$ cat config.mk
export PLATFORM = asap7
export DESIGN_NAME = uart_cmd_decoder
export DESIGN_NICKNAME = d
export VERILOG_FILES = /design/src/rtl/glitcher_pkg.sv /design/src/rtl/uart_cmd_decoder.sv
export SDC_FILE = /design/constraint.sdc
export NUM_CORES = 1
export LEC_CHECK = 0
export BUFFER_PORTS_ARGS = -buffer_cell BUFx2_ASAP7_75t_R
export CAP_MARGIN = 30
export CORE_ASPECT_RATIO = 0.9
export CORE_UTILIZATION = 56
export CORNER = TC
export CTS_CLUSTER_SIZE = 25
export DETAILED_ROUTE_END_ITERATION = 16
export PLACE_DENSITY = 0.9
export SYNTH_ARGS = -nofsm -noshare
export SYNTH_HDL_FRONTEND = slang
export SYNTH_SLANG_ARGS = --single-unit
$ cat constraint.sdc
# times in ps, capacitances in fF
create_clock -name clk -period 360 [get_ports clk]
set_input_delay 36 -clock clk [delete_from_list [all_inputs] [get_ports clk]]
set_output_delay 36 -clock clk [all_outputs]
set_load 5 [all_outputs]
$ cat src/rtl/glitcher_pkg.sv
// glitcher_pkg: shared opcode/response byte constants and decoder state type
package glitcher_pkg;
  localparam logic [7:0] OP_DELAY  = 8'h64;
  localparam logic [7:0] OP_WIDTH  = 8'h77;
  localparam logic [7:0] OP_ARM    = 8'h61;
  localparam logic [7:0] OP_GLITCH = 8'h67;
  localparam logic [7:0] OP_STATUS = 8'h73;
  localparam logic [7:0] RSP_OK    = 8'h6B;
  localparam logic [7:0] RSP_ERR   = 8'h3F;
  typedef enum logic [1:0] {IDLE, ARG_HI, ARG_LO, RESP} state_e;
endpackage

$ cat src/rtl/uart_cmd_decoder.sv
// uart_cmd_decoder: decodes UART command bytes into glitch registers, pulses and one response byte
//   rx_data_i/rx_valid_i: incoming bytes; status_i: status byte for 's'
//   delay_o/width_o: 16-bit registers; arm_o/trigger_o: one-cycle pulses
//   tx_data_o/tx_valid_o/tx_ready_i: response handshake
module uart_cmd_decoder
  import glitcher_pkg::*;
#(
  parameter int TIMEOUT_CLKS      = 500000,
  parameter int TIMEOUT_CNT_WIDTH = $clog2(TIMEOUT_CLKS + 1)
) (
  input  logic        clk,
  input  logic        rst,
  input  logic [7:0]  rx_data_i,
  input  logic        rx_valid_i,
  input  logic [7:0]  status_i,
  output logic [15:0] delay_o,
  output logic [15:0] width_o,
  output logic        arm_o,
  output logic        trigger_o,
  output logic [7:0]  tx_data_o,
  output logic        tx_valid_o,
  input  logic        tx_ready_i
);
  state_e                       state_q, state_d;
  logic                         is_delay_q, is_delay_d;
  logic [7:0]                   msb_q, msb_d, tx_data_q, tx_data_d;
  logic [15:0]                  delay_q, delay_d, width_q, width_d;
  logic                         arm_q, arm_d, trig_q, trig_d;
  logic [TIMEOUT_CNT_WIDTH-1:0] cnt_q, cnt_d;
  logic                         in_arg, expired;
  assign in_arg  = state_q == ARG_HI || state_q == ARG_LO;
  // a byte in the expiry cycle wins because rx_valid_i is tested first below
  assign expired = cnt_q == TIMEOUT_CNT_WIDTH'(TIMEOUT_CLKS);
  always_comb begin
    state_d    = state_q;
    is_delay_d = is_delay_q;
    msb_d      = msb_q;
    tx_data_d  = tx_data_q;
    delay_d    = delay_q;
    width_d    = width_q;
    arm_d      = 1'b0;
    trig_d     = 1'b0;
    cnt_d      = in_arg && !rx_valid_i ? cnt_q + 1'b1 : '0;
    case (state_q)
      IDLE: if (rx_valid_i) begin
        is_delay_d = rx_data_i == OP_DELAY;
        if (rx_data_i == OP_DELAY || rx_data_i == OP_WIDTH) state_d = ARG_HI;
        else begin
          state_d   = RESP;
          arm_d     = rx_data_i == OP_ARM;
          trig_d    = rx_data_i == OP_GLITCH;
          tx_data_d = rx_data_i == OP_STATUS ? status_i :
                      (rx_data_i == OP_ARM || rx_data_i == OP_GLITCH) ? RSP_OK : RSP_ERR;
        end
      end
      ARG_HI: if (rx_valid_i) begin
        msb_d   = rx_data_i;
        state_d = ARG_LO;
      end else if (expired) state_d = IDLE;
      ARG_LO: if (rx_valid_i) begin
        delay_d   = is_delay_q ? {msb_q, rx_data_i} : delay_q;
        width_d   = is_delay_q ? width_q : {msb_q, rx_data_i};
        tx_data_d = RSP_OK;
        state_d   = RESP;
      end else if (expired) state_d = IDLE;
      default: state_d = tx_ready_i ? IDLE : RESP;
    endcase
  end
  always_ff @(posedge clk) begin
    if (rst) begin
      state_q    <= IDLE;
      is_delay_q <= 1'b0;
      msb_q      <= '0;
      tx_data_q  <= '0;
      delay_q    <= '0;
      width_q    <= '0;
      arm_q      <= 1'b0;
      trig_q     <= 1'b0;
      cnt_q      <= '0;
    end else begin
      state_q    <= state_d;
      is_delay_q <= is_delay_d;
      msb_q      <= msb_d;
      tx_data_q  <= tx_data_d;
      delay_q    <= delay_d;
      width_q    <= width_d;
      arm_q      <= arm_d;
      trig_q     <= trig_d;
      cnt_q      <= cnt_d;
    end
  end
  assign delay_o    = delay_q;
  assign width_o    = width_q;
  assign arm_o      = arm_q;
  assign trigger_o  = trig_q;
  assign tx_data_o  = tx_data_q;
  assign tx_valid_o = state_q == RESP;
endmodule

==> results of run 1 <==
-- cell families after synthesis --
logic type / count (synthesis)
buf+inv: 86
flops: 72
compound gates: 65
xor+xnor: 7
simple gates: 135
-- flip-flops by register name, summed over array words and instances (netlist names) --
name and flops:
msb_q 8, arm_o 1, state_q 2, tx_data_o 8, trigger_o 1, delay_o 16
cnt_q 19, width_o 16, is_delay_q 1
-- worst max-delay path, delay by kind of cell, from the launching register on --
kind | cells | cell delay (ps)
DFF | 1 | 76
and+or+nand+nor | 5 | 215
-- cells in the mapped netlist --
master     n
AND2x2     8
AND2x4     1
AND3x1    20
AND3x2     2
AND4x1     6
AND5x1     4
AO21x1     6
AO31x2     1
AO32x1     3
AOI21x1    2
AOI221x1   1
BUFx2     20
DFFHQNx1  72
INVx1     66
NAND2x1   61
NAND3x1    1
NOR2x1     4
OA211x2   42
OA21x2     4
OA31x2     1
OAI21x1    5
OR2x2      3
OR3x1     11
OR4x1     11
OR5x1      3
XNOR2x1    1
XNOR2x2    2
XOR2x2     4
-- layer usage --
layer / vias to the layer above / part of all wire, % / global-route usage, % / wire length [um]
M4: 41 / 9.3 / 3.027 / 77
M2: 1726 / 42 / 19.82 / 343
M5: 0 / 3.9 / 2.978 / 32
M7: - / 0 / 0 / 0
M1: 1346 / - / - / -
M3: 184 / 45 / 15.07 / 372
M6: 0 / 0 / 0 / 0
-- repair_timing --
| action | in CTS | in global routing |
|---|---|---|
| endpoints found under the hold margin | 6 | 5 |
| hold buffers | 5 | 3 |
| gates resized for setup | 0 | 0 |
-- cell type report --
type | count | area, um^2 | share of cell area (%)
Tap cell | 62 | 1.808 | 3.344
Multi-Input combinational cell | 207 | 21.21 | 39.24
Inverter | 66 | 2.887 | 5.340
Sequential cell | 72 | 21.00 | 38.83
Clock inverter | 5 | 0.4374 | 0.8091
Timing Repair Buffer | 74 | 5.511 | 10.19
Clock buffer | 11 | 1.210 | 2.238
-- metrics by stage --
| step | setup slack [ps] | instance area (um^2) |
|---|---|---|
| global route | 45.38 | 54.06 |
| CTS | 56.89 | 53.84 |
| global placement | 64.00 | 51.83 |
| floorplan | 72.11 | 46.55 |
| finish | 54.75 | 54.06 |
| detailed placement | 60.86 | 51.83 |
-- final timing paths --
kind,depth (start not counted),end,slack [ps]
worst max register to register,5,cnt_q[15],55
worst min-delay path,3,arm_o,5
worst max-delay path,5,cnt_q[15],55
worst min register to register,2,tx_data_o[0],63
-- power by group through the flow --
stage          sequential [mW]  clock (mW)  combinational (mW)
4_1_cts                  0.256       0.156              0.0723
2_1_floorplan            0.265           0              0.0581
5_1_grt                  0.257       0.163              0.0766
3_3_place_gp             0.267           0              0.0706
3_5_place_dp             0.267           0              0.0712
6_report                 0.256       0.155              0.0731
==> run summary, run 1 <==
Peak supply drop: 2.997 mV
I/O pin count: 63
Initial Utilization: 58.19%
Largest area contributor in the netlist: DFFHQNx1
Slew margin rel.: 57.97%
CTS Root Buffer Type: BUFx2
# nets final: 450
Max Freq: 3276 MHz
Sw frac: 28.98%
Ys Warns: 1
Overall Global Routing Usage: 8.329%
Startpoint types: register
Avg WL per Cell: 1.660 um
Endpoints failing setup: 0
Worst Path Required: 411 ps
Launch point of the worst path: cnt_q[0]
Setup Skew: 6.045 ps
Total power draw: 0.4840 mW
Largest cells by area after synthesis: DFFHQNx1, NAND2x1, OA211x2
Worst min path class: in -> reg
Seq pwr share: 52.9%
Final Hold Vio Count: 0
Placed Instances: 473
Tcrit/Tclk final: 84.79%
Reg2reg start: cnt_q[0]
Count of cell types in the netlist: 28
Post-route ant nets: 0
Syn Inst Count: 365
GP Congestion: 0.5544
Drt initial violations: 133
Post-CTS Setup Bufs: 0
Commonest non-fill, non-tap cell in the layout: BUFx2
Post-route DRC: 0
Area growth syn-to-layout: 16.13%
Port-buffer cells: 62
CTS tree: done
Net Count, Synth: 385
Switch Pwr: 0.1403 mW
Antenna cells: 0
Final WL: 825 um
H-tree levels: 3
Least-Margin Pin Slew: 134.5 ps
Hold_ws: 4.520 ps
# rows: 31
Crit Path Max Fanout: 7
Final HPWL DP: 582.8 um
Critical path capture point type: register
#FFs+latches synth: 72
Critical-path cell list: OR5x1 > OR4x1 > OR4x1 > NAND2x1 > AND3x2
Layout fillers: 392
Vias: 3297
Vias per cell: 6.634
Cts bufs inserted: 9
Non-filler instance count after layout: 497
Floorplan Core Area: 80.00 um^2
Pleak: 49.01 nW
Worst skew pair latency: 65 ps
Post-synthesis sequential area ratio: 45.10%
Hold Startpoint: rx_data_i[4]
Post-synthesis simple-gate area fraction: 26.68%
First-pass GRT wire length: 1.356 mm
Drt pass-1 iters: 4
Setup TNS: 0 ps
Width of the die: 11.61 um
Post-synthesis adder-cell area fraction: 0%
Post-synthesis compound-gate area fraction: 16.44%
Vias in the first global route: 3040
Largest net degree at the start of global routing: 42
Synth Cell Area: 46.55 um^2
Maxcap violations: 0
Internal power: 0.3437 mW
Die ar.: 123.6 um^2
CP dominant cell by count: OR4x1
Min Tclk post-route: 305.3 ps
RSZ-0062 raised after global routing: false
CTS Sinks: 72
Status: completed
Gr ovfl total: 0
XOR/XNOR Fraction of Synth Area: 2.443%
Final core utilization: 67.58%
Worst Path Arrival: 356 ps
Clk buf depth: 2
Largest family of logic cells by synthesized area: simple AND/OR/NAND/NOR gates
Most frequent cells in the layout: BUFx2, DFFHQNx1, INVx1
Share of total power in the clock network: 32.0%
Clock-pin slew on the worst setup and hold paths: 40 ps
CP Class: reg -> reg
Slowest stage delay, CP: 76 ps
Die Y-Extent: 10.65 um
Pins Over Slew Limit: 0
Ratio of cells with drive above 1 in the final layout: 36.32%
Slowest CP cell: DFFHQNx1
Post-Syn Area per Cell: 0.1275 um^2
Comb power frac: 15.1%
Yosys top cell area share: 45.10%
Power per cell area: 8953 nW/um^2
(Power assumes the default switching activity.)
==> inputs of run 2 (changes only) <==
- CORE_UTILIZATION: 56 -> 51
- PLACE_DENSITY: 0.9 -> 0.87
- clock period: 360 -> 260 ps (I/O delays scaled with it)
==> run 2 against run 1 <==
  * The run now ends with setup timing unresolved
  * Power up 50%
  * Wire length up 5.9%
  * Non-clock buffer count up 37
  * Critical path depth unchanged
==> run summary, run 2 (synthesis results as in run 1) <==
Status: finished with violations
Failing checks: setup timing
Ratio of cells with drive above 1 in the final layout: 41.31%
Slew margin rel.: 80.33%
Vias in the first global route: 3356
CTS Root Buffer Type: BUFx2
Slowest CP cell: DFFHQNx1
Slowest stage delay, CP: 59 ps
Gr busiest metal: M2
Final WL: 874 um
Area growth syn-to-layout: 24.58%
CP dominant cell by count: OR4x1
Tcrit/Tclk final: 106.1%
Commonest non-fill, non-tap cell in the layout: BUFx2
Startpoint types: register
Critical path capture point type: register
Crit Path Max Fanout: 5
M3 Track Usage GR: 16.22%
Cts bufs inserted: 9
Clk buf depth: 2
H-tree levels: 3
Fin worst setup slack: -15.77 ps
Pins Over Slew Limit: 0
Peak supply drop: 5.239 mV
Final HPWL DP: 618.7 um
Gr ovfl total: 0
# nets final: 487
Total power draw: 0.7269 mW
Power per cell area: 12530 nW/um^2
Largest net degree at the start of global routing: 33
GP Congestion: 0.5587
Floorplan Core Area: 89.49 um^2
Antenna cells: 0
Vias: 3424
Number of flip-flops under the largest register name: 19
Worst skew pair latency: 67 ps
I/O pin count: 63
Drt pass-1 iters: 5
Initial Utilization: 52.02%
Number of cells on the worst hold path: 3
Maxcap violations: 0
Most flops, register: cnt_q
Width of the die: 12.07 um
Worst Path Required: 312 ps
Port-buffer cells: 62
Vias per cell: 6.364
Non-filler instance count after layout: 538
Reg2Reg Depth: 5
Placed Instances: 496
RSZ-0062 raised after global routing: true
Endpoints failing setup: 6
Post-route DRC: 0
Worst min path class: in -> reg
Min Tclk post-route: 275.8 ps
M4 usage: 2.450%
Clock-pin slew on the worst setup and hold paths: 42 ps
Max Freq: 3626 MHz
Critical-path cell list: OR5x1 > OR4x1 > OR4x1 > NAND2x1 > AND3x2
Least-Margin Pin Slew: 62.95 ps
CTS Sinks: 72
Avg WL per Cell: 1.625 um
# rows: 33
Most frequent cells in the layout: BUFx2, DFFHQNx1, INVx1
M2 GRT Util: 17.52%
Die Y-Extent: 11.06 um
Setup Skew: 7.558 ps
Worst Path Arrival: 328 ps
Post-route ant nets: 0
Pleak: 55.52 nW
Drt initial violations: 107
First-pass GRT wire length: 1.443 mm
Overall Global Routing Usage: 8.100%
Die ar.: 133.5 um^2
Final Hold Vio Count: 0
CTS tree: done
Post_cts resized: 0
CP Class: reg -> reg
## run 2: power by group
part | internal (mW) | leakage [nW] | total [mW] | switching, mW
sequential | 0.344 | 15.9 | 0.353 | 0.00955
clock | 0.137 | 2.77 | 0.264 | 0.127
combinational | 0.0484 | 36.8 | 0.110 | 0.0615
## run 2: timing repair
| action | CTS | global route |
|---|---|---|
| endpoints found under the hold margin | 29 | 4 |
| endpoints found under the setup margin | 5 | 10 |
| hold buffers | 18 | 4 |
| setup buffers | 2 | 4 |
| pin swaps | 4 | 5 |
## run 2: metal layers
layer  share of wire, %  routed length (um)  up-vias
M1                    -                   -     1421
M2                   38                 333     1769
M3                   49                 425      185
M4                  8.5                  74       49
M5                  4.7                  41        0
M6                    0                   0        0
M7                    0                   0        -
## run 2: path summary, 6_finish.rpt
path	start	end	slack (ps)
max reg2reg	cnt_q[0]	cnt_q[15]	-16
min	rx_data_i[7]	delay_o[7]	5
min reg2reg	tx_data_o[3]	tx_data_o[3]	64
max	cnt_q[0]	cnt_q[15]	-16
## run 2: layout make-up
class / instances / area, um^2
Multi-Input combinational cell: 207 / 21.21
Clock buffer: 13 / 1.808
Tap cell: 66 / 1.925
Inverter: 66 / 2.887
Fill cell: 432 / 31.49
Timing Repair Buffer: 111 / 8.675
Clock inverter: 3 / 0.4957
Sequential cell: 72 / 21.00
## run 2: critical path, delay by kind of cell (launching register included)
kind / cells / cell delay, ps
simple gates: 5 / 203
flops: 1 / 59
## run 2: per-stage QoR
step | area, um^2 | hold slack [ps] | setup WS, ps | setup TNS [ps] | utilization [%]
floorplan | 46.55 | 20.71 | -27.83 | -148.1 | -
global placement | 53.73 | 45.72 | -6.618 | -9.061 | 60.04
detailed placement | 53.73 | 45.80 | -10.97 | -16.72 | 60.04
CTS | 57.52 | 0.8366 | -9.735 | -38.40 | 64.27
global route | 58.00 | 0.09853 | -17.93 | -81.72 | 64.81
finish | 58.00 | 4.759 | -15.77 | -53.48 | 64.81
==> inputs of run 3 (changes only) <==
- SETUP_SLACK_MARGIN: not set -> 5.0
- SKIP_CTS_REPAIR_TIMING: not set -> 1
==> run 3 against run 2 <==
  * The run still ends with setup timing unresolved
  * Via count increased by 3.4%
  * Largest power group unchanged
  * Fmax about the same
  * Highest routed layer unchanged
  * Clock power about the same
  * Clock-buffer cell count decreased by 2
  * Cell area increased by 1.6%
  * Worst setup slack improved by 0.050 ps
==> run summary, run 3 (synthesis results as in run 1) <==
M3 Wirelength: 427 um
Maxcap violations: 0
Pleak: 56.08 nW
Setup Skew: 7.288 ps
Peak supply drop: 5.660 mV
CTS Root Buffer Type: BUFx2
Tcrit/Tclk final: 106.0%
Vias in the first global route: 3138
Post-route DRC: 0
First-pass GRT wire length: 1.404 mm
Clk buf depth: 2
Most flops, register: cnt_q
# nets final: 495
Most frequent cells in the layout: BUFx2, DFFHQNx1, INVx1
I/O pin count: 63
Final HPWL DP: 616.7 um
# rows: 33
Power per cell area: 12520 nW/um^2
Max Freq: 3627 MHz
Drt initial violations: 160
Area growth syn-to-layout: 26.56%
Status: finished with violations
Slowest CP cell: DFFHQNx1
Drt pass-1 iters: 4
GP Congestion: 0.5746
Clock-pin slew on the worst setup and hold paths: 47 ps
Final WL: 896 um
Least-Margin Pin Slew: 70.45 ps
Final core utilization: 65.84%
Cts bufs inserted: 9
Antenna cells: 0
Commonest non-fill, non-tap cell in the layout: BUFx2
Post-route ant nets: 0
Critical path capture point type: register
Min Tclk post-route: 275.7 ps
Failing checks: setup timing
Layout fillers: 395
Width of the die: 12.07 um
Final Hold Vio Count: 0
Pins Over Slew Limit: 0
Fin worst setup slack: -15.72 ps
Port-buffer cells: 62
Top Metal Used: M5
Worst Path Arrival: 331 ps
Die ar.: 133.5 um^2
Startpoint types: register
Initial Utilization: 52.02%
Overall Global Routing Usage: 7.877%
Worst min path class: in -> reg
M4 WL: 82 um
Hold_ws: 6.198 ps
H-tree levels: 3
Reg-to-reg setup timing slack: -16 ps
Slowest stage delay, CP: 62 ps
Worst Path Required: 315 ps
RSZ-0062 raised after global routing: true
Wl on M2: 345 um
Vias per cell: 6.482
Vias: 3539
Worst skew pair latency: 68 ps
Floorplan Core Area: 89.49 um^2
Largest net degree at the start of global routing: 33
Ratio of cells with drive above 1 in the final layout: 43.13%
Avg WL per Cell: 1.641 um
Critical-path cell list: OR5x1 > OR4x1 > OR2x2 > XOR2x2 > AND2x2
CP Class: reg -> reg
CTS tree: done
Crit Path Max Fanout: 6
CTS Sinks: 72
Slew margin rel.: 77.98%
Number of flip-flops under the largest register name: 19
Gr ovfl total: 0
Die Y-Extent: 11.06 um
Endpoints failing setup: 7
run 3: cell types whose count changed in the layout (fill, tap and decap cells not counted), sizes merged:
cell	before	now
CKINVDC	1	2
BUF	124	130
INV	68	69
run 3: metrics by stage:
step,setup WS [ps],power (mW),std cells,setup TNS [ps],instance area [um^2]
5_1_grt,-18.59,0.7538,546,-92.98,58.92
3_5_place_dp,-11.97,0.4726,496,-22.67,53.68
3_3_place_gp,-6.396,0.4713,496,-8.320,53.68
2_1_floorplan,-27.83,0.4471,365,-148.1,46.57
6_report,-15.72,0.7375,546,-60.90,58.92
4_1_cts,-15.82,0.7255,512,-54.19,56.24
run 3: where the power goes:
part	total (mW)	switching (mW)	internal (mW)
Clock	0.267	0.141	0.126
Sequential	0.354	0.0101	0.344
Combinational	0.116	0.0637	0.0528
Total	0.737	0.215	0.522
run 3: cell type report:
cell class                      instances  area [um^2]  area share (%)
Clock inverter                          5        1.021           1.732
Clock buffer                           11        1.531           2.598
Sequential cell                        72        21.02           35.68
Inverter                               66        2.901           4.925
Timing Repair Buffer                  119        9.244           15.69
Multi-Input combinational cell        207        21.27           36.10
Tap cell                               66        1.925           3.267
run 3: worst paths after layout:
path | start | to | cells past startpoint
max | cnt_q[4] | cnt_q[16] | 5
min reg2reg | tx_data_o[3] | tx_data_o[3] | 2
max reg2reg | cnt_q[4] | cnt_q[16] | 5
min | rx_data_i[6] | delay_o[6] | 3
run 3: worst max-delay path, delay by kind of cell, from the launching register on:
family / cells / cell delay (ps)
and+or+nand+nor: 4 / 167
DFF: 1 / 62
xor gates and xnor gates: 1 / 34
run 3: metal layers:
layer,vias to the layer above,track usage (%)
M3,216,14.67
M2,1841,18.00
M5,0,3.656
M6,0,0
M7,-,0
M1,1436,-
M4,46,2.391
